**src/rtl/gpio_irq_pkg.sv**
```systemverilog
// Shared constants for the GPIO input / interrupt front end.
// Register indices, debounce counter width and bus widths.
package gpio_irq_pkg;

  localparam int BUS_AW = 24;
  localparam int BUS_DW = 32;
  localparam int DB_W   = 16;

  localparam logic [2:0] REG_IN       = 3'd0;
  localparam logic [2:0] REG_IRQ_EN   = 3'd1;
  localparam logic [2:0] REG_RISE_EN  = 3'd2;
  localparam logic [2:0] REG_FALL_EN  = 3'd3;
  localparam logic [2:0] REG_PENDING  = 3'd4;
  localparam logic [2:0] REG_DB_LIMIT = 3'd5;

endpackage

```
**src/rtl/gpio_in_filter.sv**
```systemverilog
// Per-pin pad synchroniser with optional debounce counter.
// Debounce is built only when GPIO_IRQ_DEBOUNCE_EN is defined.
module gpio_in_filter
  import gpio_irq_pkg::*;
#(
  parameter int SYNC_DEPTH = 2
) (
  input  logic            clk,
  input  logic            resetn,
  input  logic            pad,
`ifdef GPIO_IRQ_DEBOUNCE_EN
  input  logic [DB_W-1:0] db_limit,
`endif
  output logic            gpio_sync
);

  logic [SYNC_DEPTH-1:0] sync_q;

  always_ff @(posedge clk or negedge resetn) begin
    if (!resetn) sync_q <= '0;
    else         sync_q <= {sync_q[SYNC_DEPTH-2:0], pad};
  end

`ifdef GPIO_IRQ_DEBOUNCE_EN
  logic            raw;
  logic [DB_W-1:0] cnt;

  assign raw = sync_q[SYNC_DEPTH-1];

  // Output follows raw only after DB_LIMIT+1 consecutive differing cycles
  always_ff @(posedge clk or negedge resetn) begin
    if (!resetn) begin
      cnt       <= '0;
      gpio_sync <= 1'b0;
    end else if (raw == gpio_sync) begin
      cnt <= '0;
    end else if (cnt == db_limit) begin
      cnt       <= '0;
      gpio_sync <= raw;
    end else begin
      cnt <= cnt + 1'b1;
    end
  end
`else
  assign gpio_sync = sync_q[SYNC_DEPTH-1];
`endif

endmodule

```
**src/rtl/gpio_irq_ctrl.sv**
```systemverilog
// GPIO input front end: sync, edge detect, pending latch, level irq.
// Optional per-pin debounce via GPIO_IRQ_DEBOUNCE_EN.
module gpio_irq_ctrl
  import gpio_irq_pkg::*;
#(
  parameter int NPINS      = 8,
  parameter int SYNC_DEPTH = 2
) (
  input  logic              clk,
  input  logic              resetn,
  input  logic              valid,
  output logic              ready,
  input  logic              wen,
  input  logic [BUS_AW-1:0] addr,
  input  logic [BUS_DW-1:0] wdata,
  output logic [BUS_DW-1:0] rdata,
  input  logic [NPINS-1:0]  pad_i,
  output logic [NPINS-1:0]  gpio_sync,
  output logic              irq
);

  logic [NPINS-1:0]  prev;
  logic [NPINS-1:0]  irq_en;
  logic [NPINS-1:0]  rise_en;
  logic [NPINS-1:0]  fall_en;
  logic [NPINS-1:0]  pending;
  logic [NPINS-1:0]  evt;
  logic [NPINS-1:0]  w1c_mask;
  logic [2:0]        idx;
  logic              acc;
  logic              wr;
  logic [BUS_DW-1:0] rd_val;
  logic              unused_bus;

`ifdef GPIO_IRQ_DEBOUNCE_EN
  logic [DB_W-1:0]   db_limit;
`endif

  assign idx        = addr[4:2];
  assign acc        = valid & ~ready;
  assign wr         = acc & wen;
  assign unused_bus = ^{addr[23:5], addr[1:0], wdata};

  for (genvar g = 0; g < NPINS; g++) begin : g_pin
    gpio_in_filter #(
      .SYNC_DEPTH(SYNC_DEPTH)
    ) u_filt (
      .clk      (clk),
      .resetn   (resetn),
      .pad      (pad_i[g]),
`ifdef GPIO_IRQ_DEBOUNCE_EN
      .db_limit (db_limit),
`endif
      .gpio_sync(gpio_sync[g])
    );
  end

  assign evt = (gpio_sync & ~prev & rise_en)
             | (~gpio_sync & prev & fall_en);

  assign w1c_mask = (wr && idx == REG_PENDING)
                  ? wdata[NPINS-1:0] : '0;

  always_comb begin
    rd_val = '0;
    unique case (idx)
      REG_IN:      rd_val[NPINS-1:0] = gpio_sync;
      REG_IRQ_EN:  rd_val[NPINS-1:0] = irq_en;
      REG_RISE_EN: rd_val[NPINS-1:0] = rise_en;
      REG_FALL_EN: rd_val[NPINS-1:0] = fall_en;
      REG_PENDING: rd_val[NPINS-1:0] = pending;
`ifdef GPIO_IRQ_DEBOUNCE_EN
      REG_DB_LIMIT: rd_val[DB_W-1:0] = db_limit;
`endif
      default:     rd_val = '0;
    endcase
  end

  // Set wins over a same-cycle W1C clear
  always_ff @(posedge clk or negedge resetn) begin
    if (!resetn) begin
      ready   <= 1'b0;
      rdata   <= '0;
      prev    <= '0;
      pending <= '0;
      irq     <= 1'b0;
    end else begin
      ready   <= acc;
      rdata   <= (acc && !wen) ? rd_val : '0;
      prev    <= gpio_sync;
      pending <= (pending & ~w1c_mask) | evt;
      irq     <= |(pending & irq_en);
    end
  end

  always_ff @(posedge clk or negedge resetn) begin
    if (!resetn) begin
      irq_en  <= '0;
      rise_en <= '0;
      fall_en <= '0;
`ifdef GPIO_IRQ_DEBOUNCE_EN
      db_limit <= '0;
`endif
    end else if (wr) begin
      unique case (idx)
        REG_IRQ_EN:  irq_en  <= wdata[NPINS-1:0];
        REG_RISE_EN: rise_en <= wdata[NPINS-1:0];
        REG_FALL_EN: fall_en <= wdata[NPINS-1:0];
`ifdef GPIO_IRQ_DEBOUNCE_EN
        REG_DB_LIMIT: db_limit <= wdata[DB_W-1:0];
`endif
        default: ;
      endcase
    end
  end

endmodule

```
**config.mk**
```make
export PLATFORM = ihp-sg13g2
export DESIGN_NAME = gpio_irq_ctrl
export DESIGN_NICKNAME = d
export VERILOG_FILES = /design/src/rtl/gpio_irq_pkg.sv /design/src/rtl/gpio_in_filter.sv /design/src/rtl/gpio_irq_ctrl.sv
export SDC_FILE = /design/constraint.sdc
export NUM_CORES = 1
export LEC_CHECK = 0
export BUFFER_PORTS_ARGS = -buffer_cell sg13g2_buf_2
export CAP_MARGIN = 20
export CORE_AREA = 20 20 135 127
export CTS_CLUSTER_DIAMETER = 200
export CTS_CLUSTER_SIZE = 8
export DETAILED_ROUTE_END_ITERATION = 12
export DIE_AREA = 0 0 155 147
export PLACE_DENSITY = 0.73
export SLEW_MARGIN = 25
export SYNTH_ARGS = -nofsm -noshare
export SYNTH_HDL_FRONTEND = slang
export SYNTH_SLANG_ARGS = --single-unit
```
**constraint.sdc**
```tcl
create_clock -name clk -period 1.8 [get_ports clk]
set_clock_uncertainty 0.2 [all_clocks]
set_input_delay 0.18 -clock clk [delete_from_list [all_inputs] [get_ports clk]]
set_output_delay 0.18 -clock clk [all_outputs]
set_load 0.05 [all_outputs]
```
Yosys cells after proc, flatten, opt, wreduce, memory -nomap -nowiden
Index checks and enable logic that the tools add are counted.
- register bits: 66
- latch bits: 0
- RAM bits: 0
- memory bits (read-only): 0
- input port bits: 68
- output and inout bits: 42
- word-level logic and storage cells: 45
- memories kept: 0
- add/sub/neg operators: 0
- $mul: 0
- divide/modulo/power cells: 0
- $lt $le $gt $ge: 0
- equal/unequal tests: 4
- shifts and indexed selects: 0
- muxes and demuxes: 3
- bitwise gates (word level): 14
- reduce and logical (&&, ||, !) cells: 8
- operators by type and width (kind ; number):
    $and A8 B8 Y8 ; 6
    $pmux W8 S5 ; 1
    $not A8 Y8 ; 3
    $mux W8 ; 2
    $or A8 B8 Y8 ; 2
    $reduce_or A8 Y1 ; 1
    $eq A3 B2 Y1 const B ; 2
    $reduce_and A2 Y1 ; 3
    $eq A3 B1 Y1 const B ; 1
    $eq A3 B3 Y1 const B ; 1
    $logic_not A3 Y1 ; 1
    $and A1 B1 Y1 ; 2
    $logic_and A1 B1 Y1 ; 2
    $logic_not A1 Y1 ; 1
    $not A1 Y1 ; 1

Depth between registers and ports, before layout
Gate-level depths: netlist of the first run.
- word-level depth: 8
- gate-level depth with buffers: 5
- depth with buffers taken out: 3

By module
A second synthesis of the first run with hierarchy kept.
- cells, all modules: 236
- area total of the unflattened synthesis: 5126.7 µm²
- by module, submodules not included (module ; instances ; cells an instance ; area an instance (µm²) ; sequential area each (µm²)):
    gpio_irq_ctrl ; 1 ; 220 ; 4342.9 ; 2449.4
    gpio_in_filter ; 8 ; 2 ; 98.0 ; 98.0

Least setup slack after synthesis of the first run
No wires, ideal clock.
- kind: register -> register
- start: register ready
- end: register irq_en[0]
- library setup time: 0.122 ns
- data arrival time: 1.117 ns
- data required time: 1.478 ns
- path slack: 0.361 ns
- cell stages (with the launch flop): 5
- path buffers: 1
- clock period less this slack: 1.439 ns
- cells stage by stage: dfrbpq_1 > nand3b_1 > buf_4 > nor4_2 > mux2_1
- word-level cells in the longest chain between the ends: 4
- ends and longest elaborated chain (item ; line ; RTL):
    start, declared ; gpio_irq_ctrl.sv:12 ; output logic ready,
    start signal, assigned ; gpio_irq_ctrl.sv:82 ; ready <= 1'b0;
    start signal, assigned ; gpio_irq_ctrl.sv:88 ; ready <= acc;
    $not A1 Y1 ; gpio_irq_ctrl.sv:40 ; assign acc = valid & ~ready;
    $and A1 B1 Y1 ; gpio_irq_ctrl.sv:40 ;
    $and A1 B1 Y1 ; gpio_irq_ctrl.sv:41 ; assign wr = acc & wen;
    $reduce_and A2 Y1 (no source line) ; n/a ;
    end signal, assigned ; gpio_irq_ctrl.sv:106 ; REG_IRQ_EN: irq_en <= wdata[NPINS-1:0];
    end, declared ; gpio_irq_ctrl.sv:23 ; logic [NPINS-1:0] irq_en;
No other way between the ends.
A chain may end at the register's enable or synchronous reset.

Worst setup path after layout of the first run
- start: input port wen
- end: register rise_en[1]
- word-level cells in the longest chain between the ends: 2
- ends and longest elaborated chain (item ; line ; RTL):
    start, declared ; gpio_irq_ctrl.sv:13 ; input logic wen,
    $and A1 B1 Y1 ; gpio_irq_ctrl.sv:41 ;
    $reduce_and A2 Y1 (no source line) ; n/a ;
    end signal, assigned ; gpio_irq_ctrl.sv:107 ; REG_RISE_EN: rise_en <= wdata[NPINS-1:0];
    end, declared ; gpio_irq_ctrl.sv:24 ; logic [NPINS-1:0] rise_en;
No other way between the ends.

==> summary.md, run 1 <==
| Metric | Value |
|---|---|
| Antenna violations before repair | 0 |
| Reg2reg path depth | 4 |
| First drt pass iteration count | 4 |
| GRT overflow | 0 |
| Highest clock rate | 671.5 MHz |
| RR Endpoint | rise_en[1] |
| Ports | 110 |
| Clock tree buffer depth | 2 |
| Num tapcells | 0 |
| Diode count | 0 |
| Die area | 22790 sq um |
| Top post-synthesis cells by count | 66 x dfrbpq_1, 38 x mux2_1, 37 x buf_1 |
| Later-pin clock latency in the skew report | 0.34 ns |
| Hold path depth | 0 |
| Sequential share of the synthesized area | 0.6146 |
| Post-synth cell types | 21 |
| Post-route minimum period | 1.489 ns |
| Syn Area/Cell | 20.80 sq um |
| CTS tree | done |
| DRT iter0 DRCs | 63 |
| Register-to-register setup slack | 0.38 ns |
| RR Startpoint | ready |
| Post-route DRC violation count | 0 |
| Max VDD drop | 4.780 mV |
| CTS root buffer | buf_4 |
| P&R area growth vs syn | 25.17% |
| RePlAce Congestion | 0.5158 |
| Final setup violation count | 0 |
| Finished Cell Area | 6586 sq um |
| Failing checks | hold timing, fanout limit |
| Max Fanout on Critical Path | 5 |
| Die H | 147 um |
| Period utilization | 0.8274 |
| Cts bufs inserted | 17 |
| Status | finished, violations left |
| Average wire per standard cell | 26.57 um |
| Synth Cell Area | 5262 sq um |
| Required time worst endpoint | 1.81 ns |
| Top FF cell, synth | dfrbpq_1 |
| Max-Cap Viols | 0 |
| Core ar. | 11710 sq um |
| Reg clk slew, reported paths | 0.03 ns |
| Max-fanout violation count | 1 |
| Worst slew pin tran | 0.4012 ns |
| Post-detail-place hpwl | 7104 um |
| Synth area leaders | dfrbpq_1 61%, mux2_1 13%, buf_1 5.1% |
| Hold slack | -0.001078 ns |
| WHS Endpoint | g_pin[7].u_filt.sync_q[1] |
| Chip width | 155 um |
| Final net count | 415 |
| Mapped Cells | 253 |
| Worst hold path class | flip-flop to flip-flop |
| Routed wire length | 9537 um |
| Starting Density | 0.4494 |
| Fin. Hold Viols | 1 |
| Worst Path Class, Setup | input pin to flip-flop |
| Fillers | 629 |
| Flip-flop and latch area | 3233 sq um |
| H-Tree Depth | 4 |
| Post-Place Cell Area | 5677 sq um |
| Most frequent cell after synthesis | dfrbpq_1 |
| Total negative slack | 0 ns |
| Row count | 27 |
| Yosys reg bits | 66 |
| First-pass GRT wire length | 14570 um |
| RSZ-0062 raised after global routing | no |
| Crit. End Element | flip-flop |
| Via count | 1993 |
| Footprint of the multi-input gates | 1609 sq um |
| Area leader, netlist | dfrbpq_1 |
| Vias per cell | 5.552 |
| Hold Startpoint | g_pin[7].u_filt.sync_q[0] |
| GRT Total Usage | 0.05920 |
| # Post-CTS Setup Buffers | 0 |
| Fraction of layout cells with a size suffix above 1 | 0.1783 |
| Largest net degree at the start of global routing | 17 |
| Slew Limit Fails | 0 |
| WP data arrival | 1.50 ns |
| Leakage power | 363.8 nW |
| IO Port Bufs | 40 |
| P per Cell Area | 576.9 nW/um^2 |
| Ys Warns | 1 |
| Top-area cell type share of the netlist area | 0.6146 |
| DRT antenna net count | 0 |
| Sink Count | 66 |
| Worst setup SP type | input pin |
| Number of global-route vias before repair | 2210 |
| Rel. slew slack | 0.8400 |
[cell families after synthesis]
group | Yosys count | share of synthesized area
other cells | 1 | 0.001380
buf+inv | 60 | 0.07829
mux | 38 | 0.1311
simple gates | 50 | 0.1010
flops | 66 | 0.6146
compound gates | 38 | 0.07366
[registers in the layout, indices dropped and copies added, names as in the netlist]
register and flops:
irq 1, rise_en 8, rdata 8, irq_en 8
fall_en 8, prev 8, ready 1, g_pin.u_filt.sync_q 16
pending 8
[cell type report]
| class | count | share of cell area |
|---|---|---|
| sequential | 66 | 0.4909 |
| multi-input combinational | 126 | 0.2444 |
| tie | 24 | 0.02645 |
| clock inverter | 14 | 0.01157 |
| clock buffer | 17 | 0.05950 |
| timing repair buffer | 92 | 0.1504 |
| inverter | 20 | 0.01680 |
[worst max-delay path, cell delays in order]
cell,delay [ns]
dlygate4sd3_1,0.34
buf_2,0.08
nand3b_1,0.26
nor4_2,0.17
buf_1,0.26
mux2_1,0.21
[how the worst max path moves through the flow]
stage                             to  startpoint  cells after the start  slack [ns]
after detailed placement  rise_en[1]         wen                      5        0.34
after global placement    rise_en[5]         wen                      5        0.35
after global routing      rise_en[1]         wen                      6        0.24
after CTS                 rise_en[3]         wen                      6        0.33
final                     rise_en[1]         wen                      6        0.31
after floorplan            irq_en[0]       ready                      4        0.36
[layer usage]
layer   global-route usage  up-vias  routed length [um]
Metal5                   0        -                   0
Metal4                   0        0                 176
Metal3             0.09898       30                4318
Metal2              0.1428      871                5043
Metal1                   -     1092                   -
[stage by stage]
stage	util	std cells	hold WS (ns)	power, mW	setup WS (ns)
finish	0.5625	359	-0.001078	3.800	0.3107
global route	0.5625	359	0.001548	3.928	0.2444
CTS	0.5625	359	0.001577	3.820	0.3256
detailed placement	0.4849	301	-0.01578	2.667	0.3424
global placement	0.4849	301	-0.01590	2.656	0.3498
floorplan	-	276	-0.01642	2.554	0.3614
[cell usage in the layout, fill, tap and decap left out, types with 2 or more instances in the layout]
| master | n |
|---|---|
| dfrbpq_1 | 66 |
| buf_2 | 43 |
| mux2_1 | 38 |
| inv_1 | 33 |
| dlygate4sd3_1 | 27 |
| tielo | 24 |
| nor2b_1 | 22 |
| buf_1 | 22 |
| a22oi_1 | 20 |
| buf_8 | 16 |
| o21ai_1 | 12 |
| nor4_1 | 8 |
| nand4_1 | 6 |
| nand3b_1 | 5 |
| a21oi_1 | 4 |
| nand3_1 | 3 |
| nor4_2 | 3 |
| a21o_1 | 2 |
[power by group]
part	switching [mW]	internal (mW)
Combinational	0.215	0.216
Clock	0.419	0.693
Sequential	0.0825	2.17
Total	0.717	3.08
[timing repair]
| item | CTS | global route |
|---|---|---|
| gates resized for setup | 0 | 0 |
| hold endpoints to repair | 57 | 0 |
| hold buffers | 27 | 0 |
| endpoints found under the setup margin | 0 | 0 |
Power figures use the tool's default switching activity.
==> inputs of run 2 (changes only) <==
--- a/config.mk
+++ b/config.mk
@@ -12,7 +12,7 @@
 export CTS_CLUSTER_SIZE = 8
 export DETAILED_ROUTE_END_ITERATION = 12
 export DIE_AREA = 0 0 155 147
-export PLACE_DENSITY = 0.73
+export PLACE_DENSITY = 0.76
 export SLEW_MARGIN = 25
 export SYNTH_ARGS = -nofsm -noshare
 export SYNTH_HDL_FRONTEND = slang
==> constraint.sdc (replaced) <==
create_clock -name clk -period 1.2 [get_ports clk]
set_clock_uncertainty 0.2 [all_clocks]
set_input_delay 0.12 -clock clk [delete_from_list [all_inputs] [get_ports clk]]
set_output_delay 0.12 -clock clk [all_outputs]
set_load 0.05 [all_outputs]
==> summary.md, run 2 (synthesis results as in run 1) <==
| Metric | Value |
|---|---|
| Status | finished, violations left |
| Failing checks | hold timing, fanout limit, setup timing |
| NetSw | 1.074 mW (+50%) |
| First-pass GRT wire length | 14900 um (+2.2%) |
| Metal3 Usage GRT | 0.09728 (-0.001699) |
| Row count | 27 (unchanged) |
| Worst setup SP type | flip-flop |
| Starting Density | 0.4494 (unchanged) |
| WP data arrival | 1.24 ns (-0.26 ns) |
| RePlAce Congestion | 0.5296 (+2.7%) |
| Crit. End Element | flip-flop |
| GR Layer Usage Metal2 | 0.1479 (+0.005057) |
| Post-detail-place hpwl | 7285 um (+2.5%) |
| Vias per cell | 5.530 (-0.39%) |
| Max Fanout on Critical Path | 5 (unchanged) |
| Fraction of layout cells with a size suffix above 1 | 0.2108 (+0.03254) |
| Max-Cap Viols | 0 (unchanged) |
| RR Startpoint | ready |
| Period utilization | 1.019 |
| Slew Limit Fails | 0 (unchanged) |
| RR Endpoint | rise_en[0] |
| Num tapcells | 0 (unchanged) |
| Cts bufs inserted | 17 (unchanged) |
| Routed wire length | 9553 um (+0.17%) |
| P&R area growth vs syn | 28.41% |
| GRT overflow | 0 (unchanged) |
| Chip width | 155 um (unchanged) |
| Hold Startpoint | wdata[7] |
| Later-pin clock latency in the skew report | 0.33 ns (about the same) |
| Die area | 22790 sq um (unchanged) |
| Most frequent cells in the layout | 65 x dfrbpq_1, 50 x buf_2, 38 x mux2_1 |
| Diode count | 0 (unchanged) |
| Register-to-register setup slack | -0.02 ns (-0.40 ns) |
| Average wire per standard cell | 25.82 um (-2.8%) |
| Fin cells | 370 (+3.1%) |
| Post-route DRC violation count | 0 (unchanged) |
| Max VDD drop | 11.76 mV (+150%) |
| Largest net degree at the start of global routing | 17 (unchanged) |
| Final setup violation count | 9 (+9) |
| Hold path depth | 2 (+2) |
| DRT iter0 DRCs | 103 (+63%) |
| Hold slack | -0.1864 ns (-0.1853 ns) |
| P per Cell Area | 845.8 nW/um^2 (+47%) |
| Clock tree buffer depth | 2 (unchanged) |
| Final net count | 426 (+2.7%) |
| IO Port Bufs | 40 (unchanged) |
| Worst hold path class | input pin to flip-flop |
| RSZ-0062 raised after global routing | yes |
| Antenna violations before repair | 0 (unchanged) |
| Internal cell power | 4.641 mW (+51%) |
| Footprint of the multi-input gates | 1613 sq um (+0.22%) |
| Leakage power | 359.9 nW (-1.1%) |
| Fin. Hold Viols | 4 (+3) |
| Rel. slew slack | 0.9174 (+0.07737) |
| First drt pass iteration count | 4 (unchanged) |
| Via count | 2046 (+2.7%) |
| Die H | 147 um (unchanged) |
| H-Tree Depth | 4 (unchanged) |
| Highest clock rate | 817.7 MHz |
| Clock power frac | 0.291 (-0.002) |
| Pwr Total | 5.715 mW (+50%) |
| Reg2reg path depth | 5 (+1) |
| CTS root buffer | buf_4 |
| Number of global-route vias before repair | 2246 (+1.6%) |
| Required time worst endpoint | 1.21 ns (-0.60 ns) |
| Ports | 110 (unchanged) |
| Metal4 Use GR | 0 (unchanged) |
| Commonest non-fill, non-tap cell in the layout | dfrbpq_1 |
| Worst slew pin tran | 0.2072 ns (-0.1940 ns) |
| Top reg by flops | g_pin.u_filt.sync_q |
| Reg clk slew, reported paths | 0.03 ns (about the same) |
| Flip-flop and latch area | 3235 sq um (about the same) |
| Worst Path Class, Setup | flip-flop to flip-flop |
| WHS Endpoint | fall_en[7] |
| Dpl cells | 308 (+2.3%) |
| Max-fanout violation count | 1 (unchanged) |
| Max reg flops | 16 (unchanged) |
| DRT antenna net count | 0 (unchanged) |
| Switching share of total power | 0.1879 (-0.0006736) |
| Comb power frac | 0.116 (+0.003) |
| Slack of the critical path | -0.02301 ns (-0.3337 ns) |
| GRT Total Usage | 0.05981 (+0.0006153) |
| Fillers | 607 (-3.5%) |
| Reg power frac | 0.593 (about the same) |
| Global route hottest layer | Metal2 |
| Hold Buf Count CTS | 29 (+7.4%) |
| Pre-CTS WS | -0.06082 ns (-0.4032 ns) |
| Sink Count | 66 (unchanged) |
| Core ar. | 11710 sq um (unchanged) |
| CTS tree | done |
| Post-route minimum period | 1.223 ns |
-- run 2: cell count changes in the layout (fill, tap and decap cells not counted), sizes merged --
cell and delta:
buf +9, dlygate4sd3 +2
-- run 2: how the worst max path moves through the flow --
stage | slack, ns | startpoint | end
final | -0.02 | ready | rise_en[0]
after global routing | -0.07 | ready | rise_en[7]
after CTS | -0.03 | ready | rise_en[7]
after floorplan | -0.22 | ready | irq_en[0]
after global placement | 0.005 | ready | fall_en[5]
after detailed placement | -0.06 | ready | rise_en[0]
-- run 2: power groups by stage --
stage | Combinational, mW | Sequential, mW | Clock, mW
2_1_floorplan | 0.435 | 3.40 | 0
3_3_place_gp | 0.587 | 3.41 | 0
3_5_place_dp | 0.597 | 3.42 | 0
4_1_cts | 0.661 | 3.39 | 1.68
5_1_grt | 0.716 | 3.41 | 1.78
6_report | 0.663 | 3.39 | 1.66
-- run 2: metal layers --
metal   routed length [um]  vias up
Metal2                5051      895
Metal4                 216        0
Metal3                4284       39
Metal1                   -     1112
Metal5                   0        -
-- run 2: final cells by class --
cell class | count | area share
timing repair buffer | 103 | 0.1711
clock inverter | 14 | 0.01128
tie | 24 | 0.02578
sequential | 66 | 0.4788
multi-input combinational | 126 | 0.2387
inverter | 20 | 0.01638
clock buffer | 17 | 0.05800
-- run 2: critical path, stage by stage, from the launching register on --
cell and delay [ns]:
dfrbpq_2 0.18, nand3b_1 0.12, buf_4 0.11, nor4_2 0.14, buf_4 0.18, mux2_1 0.18
-- run 2: metrics by stage --
stage          area (sq um)  setup TNS (ns)  hold WS, ns  utilization
2_1_floorplan          5431          -3.792     -0.04777            -
3_3_place_gp           5775               0     -0.01601       0.4933
3_5_place_dp           5775         -0.4392     -0.01578       0.4933
4_1_cts                6744         -0.2184      -0.1914       0.5760
5_1_grt                6757         -0.8014      -0.1937       0.5771
6_report               6757         -0.1097      -0.1864       0.5771
-- run 2: what timing repair did --
| action | 4_1_cts | 5_1_grt |
|---|---|---|
| endpoints found under the hold margin | 62 | 3 |
| resized for setup | 3 | 2 |
| endpoints found under the setup margin | 24 | 21 |
| setup buffers | 2 | 0 |
| pin swaps | 1 | 0 |
